<file path="config.mk">
export PLATFORM = ihp-sg13g2
export DESIGN_NAME = parity_frame_rx_flat
export DESIGN_NICKNAME = d
export VERILOG_FILES = /design/src/rtl/parity_frame_rx_if.sv /design/src/rtl/parity_frame_rx.sv /design/src/flat_wrapper.sv
export SDC_FILE = /design/constraint.sdc
export NUM_CORES = 1
export LEC_CHECK = 0
export BUFFER_PORTS_ARGS = -buffer_cell sg13g2_buf_2
export CORE_AREA = 35 35 115 149
export CTS_CLUSTER_DIAMETER = 150
export DETAILED_ROUTE_END_ITERATION = 12
export DIE_AREA = 0 0 150 184
export GPL_TIMING_DRIVEN = 0
export SYNTH_ARGS = -nofsm -noshare
export SYNTH_HDL_FRONTEND = slang
export SYNTH_SLANG_ARGS = --single-unit
</file>
<file path="constraint.sdc">
create_clock -name clk -period 1.4 [get_ports clk]
set_input_delay 0 -clock clk [delete_from_list [all_inputs] [get_ports clk]]
set_output_delay 0 -clock clk [all_outputs]
set_load 0.05 [all_outputs]
</file>
<file path="src/rtl/parity_frame_rx_if.sv">
// Bus bundle for the parity-framed serial receiver: line/strobe/clear inputs
// and the received-nibble and error-reporting outputs.
interface parity_frame_rx_if #(
  parameter int ERR_CNT_W = 8
);
  logic                 serial_in;
  logic                 bit_en;
  logic                 err_clr;
  logic [3:0]           data_out;
  logic                 data_valid;
  logic                 parity_err;
  logic                 frame_err;
  logic                 busy;
  logic [ERR_CNT_W-1:0] err_count;

  modport master (
    output serial_in, bit_en, err_clr,
    input  data_out, data_valid, parity_err, frame_err, busy, err_count
  );

  modport slave (
    input  serial_in, bit_en, err_clr,
    output data_out, data_valid, parity_err, frame_err, busy, err_count
  );
endinterface

</file>
<file path="src/rtl/parity_frame_rx.sv">
// Receives start/D3..D0/even-parity/stop frames sampled on bit_en strobes,
// reporting each nibble and counting parity/framing errors (saturating).
module parity_frame_rx #(
  parameter int ERR_CNT_W = 8
) (
  input  logic            clk,
  input  logic            rst,
  parity_frame_rx_if.slave bus
);

  typedef enum logic [1:0] {IDLE, DATA, PARITY, STOP} state_t;

  state_t               state, state_next;
  logic [1:0]           bit_cnt, bit_cnt_next;
  logic [3:0]           shift, shift_next;
  logic                 par_bit, par_bit_next;
  logic [3:0]           data_q, data_next;
  logic                 valid_q, valid_next;
  logic                 perr_q, perr_next;
  logic                 ferr_q, ferr_next;
  logic [ERR_CNT_W-1:0] err_cnt, err_cnt_next;
  logic                 err_event;

  always_ff @(posedge clk) begin
    if (rst) begin
      state   <= IDLE;
      bit_cnt <= 2'd0;
      shift   <= 4'h0;
      par_bit <= 1'b0;
      data_q  <= 4'h0;
      valid_q <= 1'b0;
      perr_q  <= 1'b0;
      ferr_q  <= 1'b0;
      err_cnt <= '0;
    end else begin
      state   <= state_next;
      bit_cnt <= bit_cnt_next;
      shift   <= shift_next;
      par_bit <= par_bit_next;
      data_q  <= data_next;
      valid_q <= valid_next;
      perr_q  <= perr_next;
      ferr_q  <= ferr_next;
      err_cnt <= err_cnt_next;
    end
  end

  // Pulses default low every cycle so they last exactly one clock.
  always_comb begin
    state_next   = state;
    bit_cnt_next = bit_cnt;
    shift_next   = shift;
    par_bit_next = par_bit;
    data_next    = data_q;
    valid_next   = 1'b0;
    perr_next    = 1'b0;
    ferr_next    = 1'b0;
    err_event    = 1'b0;
    err_cnt_next = err_cnt;

    if (bus.bit_en) begin
      case (state)
        IDLE: begin
          if (!bus.serial_in) begin
            state_next   = DATA;
            bit_cnt_next = 2'd0;
          end
        end
        DATA: begin
          shift_next   = {shift[2:0], bus.serial_in};
          bit_cnt_next = bit_cnt + 2'd1;
          if (bit_cnt == 2'd3) begin
            state_next = PARITY;
          end
        end
        PARITY: begin
          par_bit_next = bus.serial_in;
          state_next   = STOP;
        end
        STOP: begin
          // A low stop bit is a framing error and never doubles as a start bit.
          state_next = IDLE;
          if (bus.serial_in) begin
            data_next  = shift;
            valid_next = 1'b1;
            perr_next  = ^{shift, par_bit};
            err_event  = perr_next;
          end else begin
            ferr_next = 1'b1;
            err_event = 1'b1;
          end
        end
        default: state_next = IDLE;
      endcase
    end

    if (bus.err_clr) begin
      err_cnt_next = '0;
    end else if (err_event && (err_cnt != '1)) begin
      err_cnt_next = err_cnt + ERR_CNT_W'(1);
    end
  end

  assign bus.data_out   = data_q;
  assign bus.data_valid = valid_q;
  assign bus.parity_err = perr_q;
  assign bus.frame_err  = ferr_q;
  assign bus.busy       = (state != IDLE);
  assign bus.err_count  = err_cnt;

endmodule

</file>
<file path="src/flat_wrapper.sv">
// flat-port wrapper written by rule: the top's interface ports become plain ports
module parity_frame_rx_flat 
#(
  parameter int ERR_CNT_W = 8
)
  (clk, rst, bus_serial_in, bus_bit_en, bus_err_clr, bus_data_out, bus_data_valid, bus_parity_err, bus_frame_err, bus_busy, bus_err_count);
  parity_frame_rx_if #(.ERR_CNT_W(ERR_CNT_W)) bus_i ();
  input  logic clk;
  input  logic rst;
  input wire logic [$bits(bus_i.serial_in)-1:0] bus_serial_in;
  input wire logic [$bits(bus_i.bit_en)-1:0] bus_bit_en;
  input wire logic [$bits(bus_i.err_clr)-1:0] bus_err_clr;
  output wire logic [$bits(bus_i.data_out)-1:0] bus_data_out;
  output wire logic [$bits(bus_i.data_valid)-1:0] bus_data_valid;
  output wire logic [$bits(bus_i.parity_err)-1:0] bus_parity_err;
  output wire logic [$bits(bus_i.frame_err)-1:0] bus_frame_err;
  output wire logic [$bits(bus_i.busy)-1:0] bus_busy;
  output wire logic [$bits(bus_i.err_count)-1:0] bus_err_count;
  assign bus_i.serial_in = bus_serial_in;
  assign bus_i.bit_en = bus_bit_en;
  assign bus_i.err_clr = bus_err_clr;
  assign bus_data_out = bus_i.data_out;
  assign bus_data_valid = bus_i.data_valid;
  assign bus_parity_err = bus_i.parity_err;
  assign bus_frame_err = bus_i.frame_err;
  assign bus_busy = bus_i.busy;
  assign bus_err_count = bus_i.err_count;
  parity_frame_rx #(.ERR_CNT_W(ERR_CNT_W)) u_core (.clk(clk), .rst(rst), .bus(bus_i));
endmodule
</file>
## Yosys cells after proc, flatten, opt, wreduce, memory -nomap -nowiden

Cells that the tools add are included.

- Word-level logic and storage cells: 44
- Output and inout bits: 16
- Bits in registers: 24

- Equal/unequal tests: 7
- Bitwise operators: 3
- Reductions and logical operators: 13
- Add/sub/neg operators: 2
- Multiplexer cells: 10

Operator list:

| operator | count |
|---|---|
| 3-bit AND reduction | 3 |
| 8-bit by 1-bit adder with 8-bit output, second input constant | 1 |
| 8-bit != test, second input constant | 1 |
| 2-bit one-hot mux with 4 select lines | 1 |
| 2-bit == test, second input constant | 3 |
| 2-bit 2-to-1 mux | 3 |
| 1-bit 2-to-1 mux | 5 |
| 5-bit parity | 1 |
| 2-bit one-hot mux with 2 select lines | 1 |
| 2-bit AND reduction | 2 |
| 2-bit nonzero test | 2 |
| 4-bit OR reduction | 1 |
| 1-bit inverter | 3 |
| 3-bit OR reduction | 1 |
| 2-bit by 1-bit adder with 2-bit output, second input constant | 1 |
| 2-bit by 1-bit == test with 1-bit output, second input constant | 1 |
| 2-bit zero test | 1 |
| 2-bit by 1-bit != test with 1-bit output, second input constant | 1 |
| 2-bit != test, second input constant | 1 |
| 2-bit OR reduction | 1 |
| 1-bit logical AND | 1 |

## Longest topological paths before layout

Gate-level depths: netlist (run 1).

- Word-level depth: 5
- Mapped depth: 6

## Worst setup path before layout (run 1)

Ideal clock, no wire load.

- Path kind: reg2reg
- From: register u_core.err_cnt[0], in the netlist u_core.bus.err_count[0]
- To: register u_core.err_cnt[6], in the netlist u_core.bus.err_count[6]
- Cell stages (with the launch flop): 5
- Arrival: 0.996 ns
- Path buffers: 0
- Library setup time: 0.118 ns
- Slack: 0.286 ns
- Cells stage by stage: dfrbpq_1 > and4_2 > and2_1 > nand4_1 > mux2_1

- Cells in the longest elaborated chain, start to end: 2
- Elaborated cells between the ends (all ways): 3

Ends and longest elaborated chain:

| item | line | RTL |
|---|---|---|
| from (decl) | parity_frame_rx.sv:21 | `logic [ERR_CNT_W-1:0] err_cnt, err_cnt_next;` |
| from (signal assigned) | parity_frame_rx.sv:44 | `err_cnt <= err_cnt_next;` |
| branches (longest 2 deep; another with 8-bit by 1-bit adder with 8-bit output) | -- |  |

Several ways; the timed one is not identified.
A chain may end at the register's enable or synchronous reset.

## Final worst setup path (run 1)

- From: register u_core.shift[0]
- To: register u_core.err_cnt[5], in the netlist u_core.bus.err_count[5]

- Cells in the longest elaborated chain, start to end: 5

Ends and longest elaborated chain:

| item | line | RTL |
|---|---|---|
| from (decl) | parity_frame_rx.sv:15 | `logic [3:0] shift, shift_next;` |
| from (signal assigned) | parity_frame_rx.sv:38 | `shift <= shift_next;` |
| 5-bit parity | parity_frame_rx.sv:86 | `perr_next = ^{shift, par_bit};` |
| 1-bit 2-to-1 mux | parity_frame_rx.sv:83 | `if (bus.serial_in) begin` |
| 1-bit 2-to-1 mux | parity_frame_rx.sv:62 | `case (state)` |
| 1-bit 2-to-1 mux | parity_frame_rx.sv:61 | `if (bus.bit_en) begin` |
| 1-bit logical AND | parity_frame_rx.sv:99 | `end else if (err_event && (err_cnt != '1)) begin` |

No other way between the ends.

==> reports/metrics.cfg, run 1 <==
[die]
row_count=29
taps=0
die_area_mm2=0.0276
io_pins=21
dieHeight_um=184
start_util_pct=25.4
core_area_mm2=0.00873
die_w_um=150

[global_route]
grt.total_usage_pct=2.01
grt_max_degree=9
grt_pass1_wl_mm=6.00
grt_pass1_vias=964
gr-total-overflow=0
antenna_found_initial=0

[setup_path]
start_kind=flip-flop
required_ns=1.47
rr_worst_depth=7
crit_type=flip-flop to flip-flop
worst_ep_arrival_time_ns=1.36
worstPathMaxFanout=8
cp-end-kind=flip-flop

[clock_tree]
cts_tree=built
cts-root-buf=buf_4
cts.sinks=24
cts_max_level=2
cts_made_buffers=5
postCtsResizedCells=0
clk_pin_slew_ns=0.05
clk_path_buf_depth=2
worstSkewPairLatency_ns=0.19

[timing]
fin_ws_ns=0.108
rsz0062_at_grt=false
fin_crit_sh_pct=92.3
min_period_ns=1.29
tightest_slew_ns=0.201
relSlewSlack_pct=92.0
fmax_ghz=0.774
drv_fanout=0
hold_violations=0
setup_viol=0
fin_skew_ns=0.00310
fin_tns_setup_ns=0
finalMaxSlewViolations=0

[routing]
drc_errors=0
finalWirelength_mm=3.98
avgViaCountPerCell=5.26
dr.pass1.iters=4
wl_per_cell_um=21.9
ant_nets=0
via_count=957
drt_iter0_drc=63

[yosys]
ys_seq_area_share_pct=52.9
yosys_warnings=1
synth-seq-cells=24
synth.avg_cell_area_um2=17.1
mappedNetlistArea_mm2=0.00222
synth.distinct_cells=25
synth_cells=130

[finish]
areaGrowthSynthToFinish_pct=20.6
n_fill_cell=598
insertedDiodeCount=0
nets=189
layout-drive-gt1-share_pct=15.9

[placed_design]
gp_congestion=0.491
place_ws_ns=0.0789
port-buffer-count=19
dp_hpwl_mm=3.22

[job]
maxCapViolCount=0

[status]
status=complete, no violations

[pwr]
ir_drop_v=0.00362
powerDensity_mw_per_mm2=471
leakage_uw=0.386

[min_path]
hold-path-cell-count=4
min_path_type=primary input to flip-flop

-- cell type report --
cell class	count	area [um^2]	share of cell area (%)
clock buffer	5	72.6	2.71
multi-input combinational	98	976	36.4
buffer	5	50.8	1.90
sequential	24	1180	43.9
tie	24	174	6.50
inverter	2	10.9	0.407
timing repair buffer	24	218	8.13
-- worst max-delay path, stage by stage, from the launching register on --
cell and delay, ns:
dfrbpq_1 0.22, xnor2_1 0.12, xnor2_1 0.17, mux2_1 0.20
buf_4 0.08, buf_1 0.14, or3_1 0.17, a21oi_1 0.08
-- power by group --
part | internal, uW | total, uW | switching (uW)
Combinational | 19.7 | 54.1 | 34.4
Clock | 132 | 274 | 142
Sequential | 930 | 934 | 3.75
Total | 1080 | 1260 | 180
-- per-stage QoR --
| stage | area, um^2 | std cells | utilization, % | power (uW) | hold slack, ns |
|---|---|---|---|---|---|
| after CTS | 2660 | 180 | 30.5 | 1270 | 0.0331 |
| after global placement | 2560 | 172 | 29.3 | 995 | 0.194 |
| after floorplan | 2390 | 153 | - | 981 | 0.0587 |
| after global routing | 2680 | 182 | 30.7 | 1310 | 0.0465 |
| after detailed placement | 2570 | 174 | 29.5 | 997 | 0.197 |
| final | 2680 | 182 | 30.7 | 1260 | 0.0314 |
-- synth_stat cells (all sizes together) --
library cell,instances,share of area (%)
xnor2,4,2.6
nand4,2,0.98
and4,2,1.4
or2,4,1.6
nand3,3,1.2
o21ai,8,3.3
and2,5,2.0
nand2b,2,0.82
tiehi,1,0.33
nand3b,1,0.57
a21oi,15,6.4
mux2,8,6.6
nand2,20,6.5
nor2,10,3.3
inv,2,0.49
nor3,3,1.2
buf,5,2.3
or3,5,2.9
dfrbpq,24,53
nor2b,5,2.0
a22oi,1,0.49
-- routing by layer --
layer	wire length (um)	global-route usage, %	up-vias
Metal5	0	0	-
Metal1	-	-	545
Metal4	21	0	0
Metal2	2220	4.80	408
Metal3	1740	3.38	4
-- path summary, 6_finish.rpt --
path / end / slack [ns] / start
max: u_core.bus.err_count[5] / 0.11 / u_core.shift[0]
max reg2reg: u_core.bus.err_count[5] / 0.11 / u_core.shift[0]
min reg2reg: u_core.par_bit / 0.31 / u_core.par_bit
min: u_core.bus.err_count[7] / 0.03 / bus_err_clr
-- state kept, by name, indices dropped and copies added (netlist names) --
signal and cells:
u_core.shift 4, u_core.bus.data_out 4, u_core.state 2, u_core.bit_cnt 2, u_core.par_bit 1, u_core.bus.err_count 8
u_core.bus.frame_err 1, u_core.bus.data_valid 1, u_core.bus.parity_err 1
-- cell families (layout without fill, tap and decap cells) --
family | count (synthesis) | in the layout | share of synthesized area (%)
AO/OA/AOI/OAI | 24 | 24 | 10.1
XOR/XNOR | 4 | 4 | 2.61
buffers and inverters | 7 | 36 | 2.78
flip-flops | 24 | 24 | 52.9
multiplexers | 8 | 8 | 6.62
other | 1 | 24 | 0.327
AND/OR/NAND/NOR | 62 | 62 | 24.6
-- what timing repair did --
item / in CTS / in global routing
setup buffers: 0 / 2
hold endpoints to repair: 1 / 0
hold buffers: 1 / 0
endpoints found under the setup margin: 0 / 4
-- layout by cell type, fill, tap and decap left out --
| cell | count |
|---|---|
| and4_1 | 1 |
| nand2_1 | 20 |
| o21ai_1 | 8 |
| mux2_2 | 1 |
| buf_4 | 7 |
| a21oi_2 | 1 |
| a22oi_1 | 1 |
| tiehi | 24 |
| buf_2 | 19 |
| mux2_1 | 7 |
| and4_2 | 1 |
| a21oi_1 | 14 |
| nor3_1 | 3 |
| dlygate4sd3_1 | 1 |
| or3_1 | 5 |
| buf_1 | 7 |
| nand2b_1 | 2 |
| nand3_1 | 3 |
| or2_1 | 4 |
| dfrbpq_1 | 24 |
| nand3b_1 | 1 |
| inv_1 | 2 |
| nor2_1 | 10 |
| xnor2_1 | 4 |
| nand4_1 | 2 |
| and2_1 | 5 |
| nor2b_1 | 5 |
(Power assumes the default switching activity.)
==> run 2, diff against run 1 <==
Settings changed: ABC_AREA from default to 1, CORE_AREA 35 35 115 149 to 35 35 115 150, DIE_AREA 0 0 150 184 to 0 0 150 185.
==> run 2 against run 1 <==
Final cell count up 13%. Global-route usage up 0.067 points. Synthesized area increased by 2.0%. Non-clock buffer count increased by 2. Combinational power up 62%. Utilization increased by 1.2 points. Largest power group unchanged.
==> reports/metrics.cfg, run 2 <==
[setup_path]
worstPathMaxFanout=8  ; unchanged
start_kind=flip-flop
crit_path_frequent_cell=inv_1
critical-path-top-delay-family=buffers and inverters
cp-end-kind=flip-flop
required_ns=1.48  ; about the same
timing.rr.start=u_core.state[1]
rr_endpoint=u_core.bus.frame_err
path_cells=inv_1, nor3_2, inv_1, nor3_1, dlygate4sd3_1
rr_worst_depth=5  ; -2
crit_type=flip-flop to flip-flop
crit_slowest_cell=dlygate4sd3_1
worst_ep_arrival_time_ns=1.33  ; -0.03 ns
worstPathBufferInverterCount=3  ; +1
r2r_slack_ns=0.15  ; +0.05 ns
cpPeakStageDelay_ns=0.38  ; +0.16 ns

[die]
core_area_mm2=0.00873  ; unchanged
io_pins=21  ; unchanged
start_util_pct=25.9  ; +0.52 points
die_w_um=150  ; unchanged
die_area_mm2=0.0278  ; +0.54%
taps=0  ; unchanged
row_count=29  ; unchanged
dieHeight_um=185  ; +0.54%

[pwr]
leakage_uw=0.377  ; -2.2%
ir_drop_v=0.00409  ; +13%
powerDensity_mw_per_mm2=474  ; +0.48%
finalPower_uw=1320  ; +4.4%

[global_route]
antenna_found_initial=0  ; unchanged
grt_max_degree=9  ; unchanged
grt.total_usage_pct=2.08  ; +0.067 points
grt_pass1_wl_mm=6.35  ; +5.9%
grt_pass1_vias=1086  ; +13%
gr-total-overflow=0  ; unchanged

[placed_design]
port-buffer-count=20  ; +1
place_ws_ns=0.128  ; +0.0495 ns
placed_cell_area_mm2=0.00264  ; +2.4%
gp_congestion=0.490  ; -0.26%
dp_hpwl_mm=3.21  ; -0.33%

[clock_tree]
cts_made_buffers=5  ; unchanged
cts_max_level=2  ; unchanged
cts.sinks=24  ; unchanged
worstSkewPairLatency_ns=0.20  ; about the same
postCtsResizedCells=0  ; unchanged
cts_tree=built
cts-root-buf=buf_4
clk_path_buf_depth=2  ; unchanged
clk_pin_slew_ns=0.05  ; about the same

[yosys]
mappedNetlistArea_mm2=0.00227  ; +2.0%
yosys-top-cells-area=dfrbpq_1 (52%), a21oi_1 (8.8%), inv_1 (5.5%)
synth-seq-cells=24  ; unchanged
yosysTopAreaCellShare_pct=51.9  ; -1.1 points
synth_comb_area_leader=simple AND/OR/NAND/NOR gates
synth.distinct_cells=23  ; -8.0%
synth_top_area_cell=dfrbpq_1
synth.most_common_cell=dfrbpq_1
yosys_warnings=1  ; unchanged
synth_xor_area_share_pct=3.20  ; +0.59 points
synth_cells=149  ; +15%
synth_flop_cell=dfrbpq_1
synth.avg_cell_area_um2=15.2  ; -11%
synth-compound-area-share_pct=14.3  ; +4.1 points
synth-simple-area-share_pct=22.8  ; -1.8 points
synth_mux_area_share_pct=0  ; -6.6 points
synth_commonest_cells=dfrbpq_1 (24), inv_1 (23), a21oi_1 (22)
ys_seq_area_share_pct=51.9  ; -1.1 points

[timing]
fin_ws_ns=0.153  ; +0.0458 ns
fin_tns_setup_ns=0  ; unchanged
min_period_ns=1.25  ; -0.0458 ns
drv_fanout=0  ; unchanged
fmax_ghz=0.802  ; +3.7%
tightest_slew_ns=0.295  ; +0.0941 ns
setup_viol=0  ; unchanged
hold_violations=0  ; unchanged
fin_skew_ns=0.00298  ; -0.000113 ns
rsz0062_at_grt=false
fin_crit_sh_pct=89.0  ; -3.3 points
relSlewSlack_pct=88.3  ; -3.8 points
finalMaxSlewViolations=0  ; unchanged

[routing]
ant_nets=0  ; unchanged
drt_iter0_drc=21  ; -67%
finalWirelength_mm=4.07  ; +2.2%
dr.pass1.iters=4  ; unchanged
drc_errors=0  ; unchanged
via_count=1054  ; +10%
wl_per_cell_um=19.8  ; -9.3%
avgViaCountPerCell=5.14  ; -2.2%

[finish]
areaGrowthSynthToFinish_pct=22.7
layout-drive-gt1-share_pct=18.5  ; +2.6 points
final_area_mm2=0.00278  ; +3.9%
n_fill_cell=607  ; +1.5%
nets=212  ; +12%
final_util_pct=31.8  ; +1.2 points
final_cell_mix=dfrbpq_1 (24), tiehi (24), inv_1 (23), a21oi_1 (22), buf_2 (20)
largest_reg_flops=8  ; unchanged
insertedDiodeCount=0  ; unchanged

[min_path]
min_from=bus_err_clr
hold-path-cell-count=4  ; unchanged
holdPathEnd=u_core.bus.err_count[2]
min_path_type=primary input to flip-flop

[status]
status=complete, no violations

[job]
maxCapViolCount=0  ; unchanged

[run 2: changes by cell type in the layout (fill, tap and decap cells not counted), sizes merged, moves of 4 or more]
| cell | change |
|---|---|
| inv | +21 |
| a21oi | +8 |
| mux2 | -8 |
| and2 | -5 |
| or3 | -5 |
| nand4 | +4 |
| nor2 | +4 |
| o21ai | +4 |
[run 2: repair_timing]
item                                    CTS  global route
endpoints found under the setup margin    0             1
setup buffers                             0             1
hold buffers                              4             0
hold endpoints to repair                  3             0
[run 2: layout make-up]
| type | instances | area, um^2 | area share [%] |
|---|---|---|---|
| Buffer | 3 | 45.4 | 1.63 |
| Clock buffer | 5 | 72.6 | 2.61 |
| Inverter | 23 | 125 | 4.50 |
| Multi-Input combinational cell | 98 | 913 | 32.8 |
| Sequential cell | 24 | 1180 | 42.3 |
| Tie cell | 24 | 174 | 6.26 |
| Timing Repair Buffer | 28 | 276 | 9.92 |
[run 2: logic make-up after synthesis]
logic type             count (synthesis)
buffers and inverters                 26
AO/OA/AOI/OAI                         35
AND/OR/NAND/NOR                       58
other                                  1
XOR/XNOR                               5
flip-flops                            24
[run 2: power breakdown]
part	switching (uW)	internal [uW]	total [uW]
logic	58.5	29.1	87.6
registers	9.15	944	953
clock network	145	132	277
[run 2: tightest hold or removal path, cell delays in order]
cell and delay, ns:
buf_2 0.05, nor2_1 0.06, nand2_1 0.05, nor2_1 0.03
[run 2: through the flow]
stage | std cells | hold WS [ns]
after global placement | 192 | 0.193
after CTS | 204 | 0.0170
after global routing | 205 | 0.0342
after floorplan | 172 | 0.0527
final | 205 | 0.0218
after detailed placement | 195 | 0.198
[run 2: how the worst max path moves through the flow]
| stage | from | end | cells past startpoint |
|---|---|---|---|
| final | u_core.state[1] | u_core.bus.frame_err | 5 |
| after floorplan | u_core.bus.err_count[0] | u_core.bus.err_count[5] | 8 |
| after CTS | u_core.bus.err_count[0] | u_core.bus.err_count[3] | 8 |
| after global placement | u_core.bus.err_count[0] | u_core.bus.err_count[4] | 8 |
| after detailed placement | u_core.bus.err_count[0] | u_core.bus.err_count[3] | 8 |
| after global routing | u_core.shift[1] | u_core.bus.err_count[6] | 11 |
[run 2: layer usage]
metal	track usage [%]	wire length, um
Metal4	0	25
Metal2	5.19	2230
Metal3	3.32	1810
Metal5	0	0
==> run 3, diff against run 2 <==
Settings changed: ABC_AREA 1 to default, CORE_AREA 35 35 115 150 to 35 35 115 149, DIE_AREA 0 0 150 185 to 0 0 150 184, PLACE_DENSITY from default to 0.45.
==> run 3 against run 2 <==
Global-route usage rose by 0.099 points. Die area fell by 0.54%. Power fell by 3.4%. Largest cell class unchanged. Clock power rose by 2%. Largest power group unchanged. Non-clock buffer count fell by 2. Highest routed layer is now Metal5. Critical path depth rose by 2. Sequential power fell by 2%.
==> reports/metrics.cfg, run 3 (same netlist as run 1, synthesis figures left out) <==
[status]
status=complete, no violations

[timing]
fin_skew_ns=0.00390  ; +0.000918 ns
fin_tns_setup_ns=0  ; unchanged
drv_fanout=0  ; unchanged
setup_viol=0  ; unchanged
tightest_slew_ns=0.201  ; -0.0937 ns
relSlewSlack_pct=92.0  ; +3.7 points
hold_violations=0  ; unchanged
rsz0062_at_grt=false
fmax_ghz=0.770  ; -4.0%
fin_ws_ns=0.102  ; -0.0519 ns
finalMaxSlewViolations=0  ; unchanged
fin_crit_sh_pct=92.7  ; +3.7 points
min_period_ns=1.30  ; +0.0519 ns

[job]
maxCapViolCount=0  ; unchanged

[routing]
drt_iter0_drc=58  ; +180%
dr.pass1.iters=4  ; unchanged
avgViaCountPerCell=5.35  ; +4.1%
drc_errors=0  ; unchanged
via_count=974  ; -7.6%
wl_per_cell_um=23.6  ; +19%
ant_nets=0  ; unchanged
finalWirelength_mm=4.29  ; +5.5%

[global_route]
grt_max_degree=9  ; unchanged
grt.total_usage_pct=2.18  ; +0.099 points
antenna_found_initial=0  ; unchanged
gr-total-overflow=0  ; unchanged
grt_pass1_wl_mm=6.45  ; +1.6%
grt_pass1_vias=959  ; -12%

[finish]
nets=189  ; -11%
final_cell_mix=dfrbpq_1 (24), tiehi (24), nand2_1 (20), buf_2 (19), a21oi_1 (14)
layout-drive-gt1-share_pct=15.9  ; -2.6 points
multi_input_area_um2=976  ; +7.0%
seq_area_mm2=0.00118  ; unchanged
n_fill_cell=618  ; +1.8%
layout.cells.non_filler=182  ; -11%
final_area_mm2=0.00268  ; -3.7%
largest_reg_flops=8  ; unchanged
insertedDiodeCount=0  ; unchanged
areaGrowthSynthToFinish_pct=20.6

[die]
core_area_mm2=0.00873  ; unchanged
row_count=29  ; unchanged
die_area_mm2=0.0276  ; -0.54%
taps=0  ; unchanged
die_w_um=150  ; unchanged
start_util_pct=25.4  ; -0.52 points
io_pins=21  ; unchanged
dieHeight_um=184  ; -0.54%

[pwr]
p_seq_share_pct=73.4  ; +1.1 points
p_comb_share_pct=4.4  ; -2.3 points
swShare_pct=15.0  ; -1.1 points
leakage_uw=0.382  ; +1.2%
power.switching_uw=191  ; -10%
ir_drop_v=0.00191  ; -53%
internal-power_uw=1080  ; -2.1%
clkPwrFrac_pct=22.2  ; +1.2 points
powerDensity_mw_per_mm2=475  ; +0.30%

[clock_tree]
cts_tree=built
cts_max_level=2  ; unchanged
worstSkewPairLatency_ns=0.19  ; about the same
clk_path_buf_depth=2  ; unchanged
cts_made_buffers=5  ; unchanged
clk_pin_slew_ns=0.05  ; about the same
cts-root-buf=buf_4
cts.sinks=24  ; unchanged

[placed_design]
place_ws_ns=0.0737  ; -0.0546 ns
port-buffer-count=19  ; -5.0%
dp_hpwl_mm=3.38  ; +5.1%
dp.cells=174  ; -11%
gp_congestion=0.500  ; +2.1%
placed_cell_area_mm2=0.00257  ; -2.3%

[setup_path]
worstPathMaxFanout=8  ; unchanged
start_kind=flip-flop
worst_ep_arrival_time_ns=1.37  ; +0.04 ns
required_ns=1.47  ; about the same
cp-end-kind=flip-flop
crit_type=flip-flop to flip-flop

[min_path]
min_path_type=primary input to flip-flop

[run 3: cell types whose count changed in the layout (fill, tap and decap cells not counted), sizes merged, moves of 4 or more]
cell,previous run,this run
inv,23,2
a21oi,23,15
mux2,0,8
and2,0,5
or3,0,5
nand4,6,2
nor2,14,10
o21ai,12,8
[run 3: worst paths after layout]
kind	slack [ns]	cells after the start	startpoint	end
max reg2reg	0.10	7	u_core.shift[2]	u_core.bus.err_count[3]
min	0.03	4	bus_err_clr	u_core.bus.err_count[7]
max	0.10	7	u_core.shift[2]	u_core.bus.err_count[3]
min reg2reg	0.30	2	u_core.bus.err_count[7]	u_core.bus.err_count[7]
[run 3: repair_timing]
item | in CTS | in global routing
hold buffers | 1 | 0
gates resized for setup | 0 | 0
endpoints found under the hold margin | 1 | 0
setup buffers | 0 | 2
endpoints found under the setup margin | 0 | 2
[run 3: per-stage QoR]
step / utilization [%] / hold slack [ns] / total power, uW
6_report: 30.7 / 0.0328 / 1270
5_1_grt: 30.7 / 0.0327 / 1330
4_1_cts: 30.5 / 0.0234 / 1290
3_5_place_dp: 29.5 / 0.208 / 999
3_3_place_gp: 29.3 / 0.207 / 996
2_1_floorplan: - / 0.0587 / 981
[run 3: area by class of cell]
| class | instances | area share [%] |
|---|---|---|
| Timing Repair Buffer | 24 | 8.13 |
| Buffer | 5 | 1.90 |
| Inverter | 2 | 0.407 |
| Tie cell | 24 | 6.50 |
| Sequential cell | 24 | 43.9 |
| Multi-Input combinational cell | 98 | 36.4 |
| Clock buffer | 5 | 2.71 |
[run 3: critical path: stages, from the launching register on]
cell      delay, ns
dfrbpq_1       0.23
xnor2_1        0.12
xnor2_1        0.17
mux2_1         0.20
buf_4          0.08
buf_1          0.14
or3_1          0.17
a21oi_1        0.07
[run 3: power groups by stage]
stage	clock [uW]	combinational [uW]	sequential (uW)
2_1_floorplan	0	36.4	945
3_3_place_gp	0	50.6	946
3_5_place_dp	0	53.1	946
4_1_cts	303	54.9	932
5_1_grt	336	62.7	931
6_report	283	55.8	933
[run 3: layer usage]
metal   track usage, %  vias up  routed length (um)
Metal5               0        -                  16
Metal4               0        7                  43
Metal3            3.34       17                1770
Metal2            5.59      404                2460
Metal1               -      546                   -
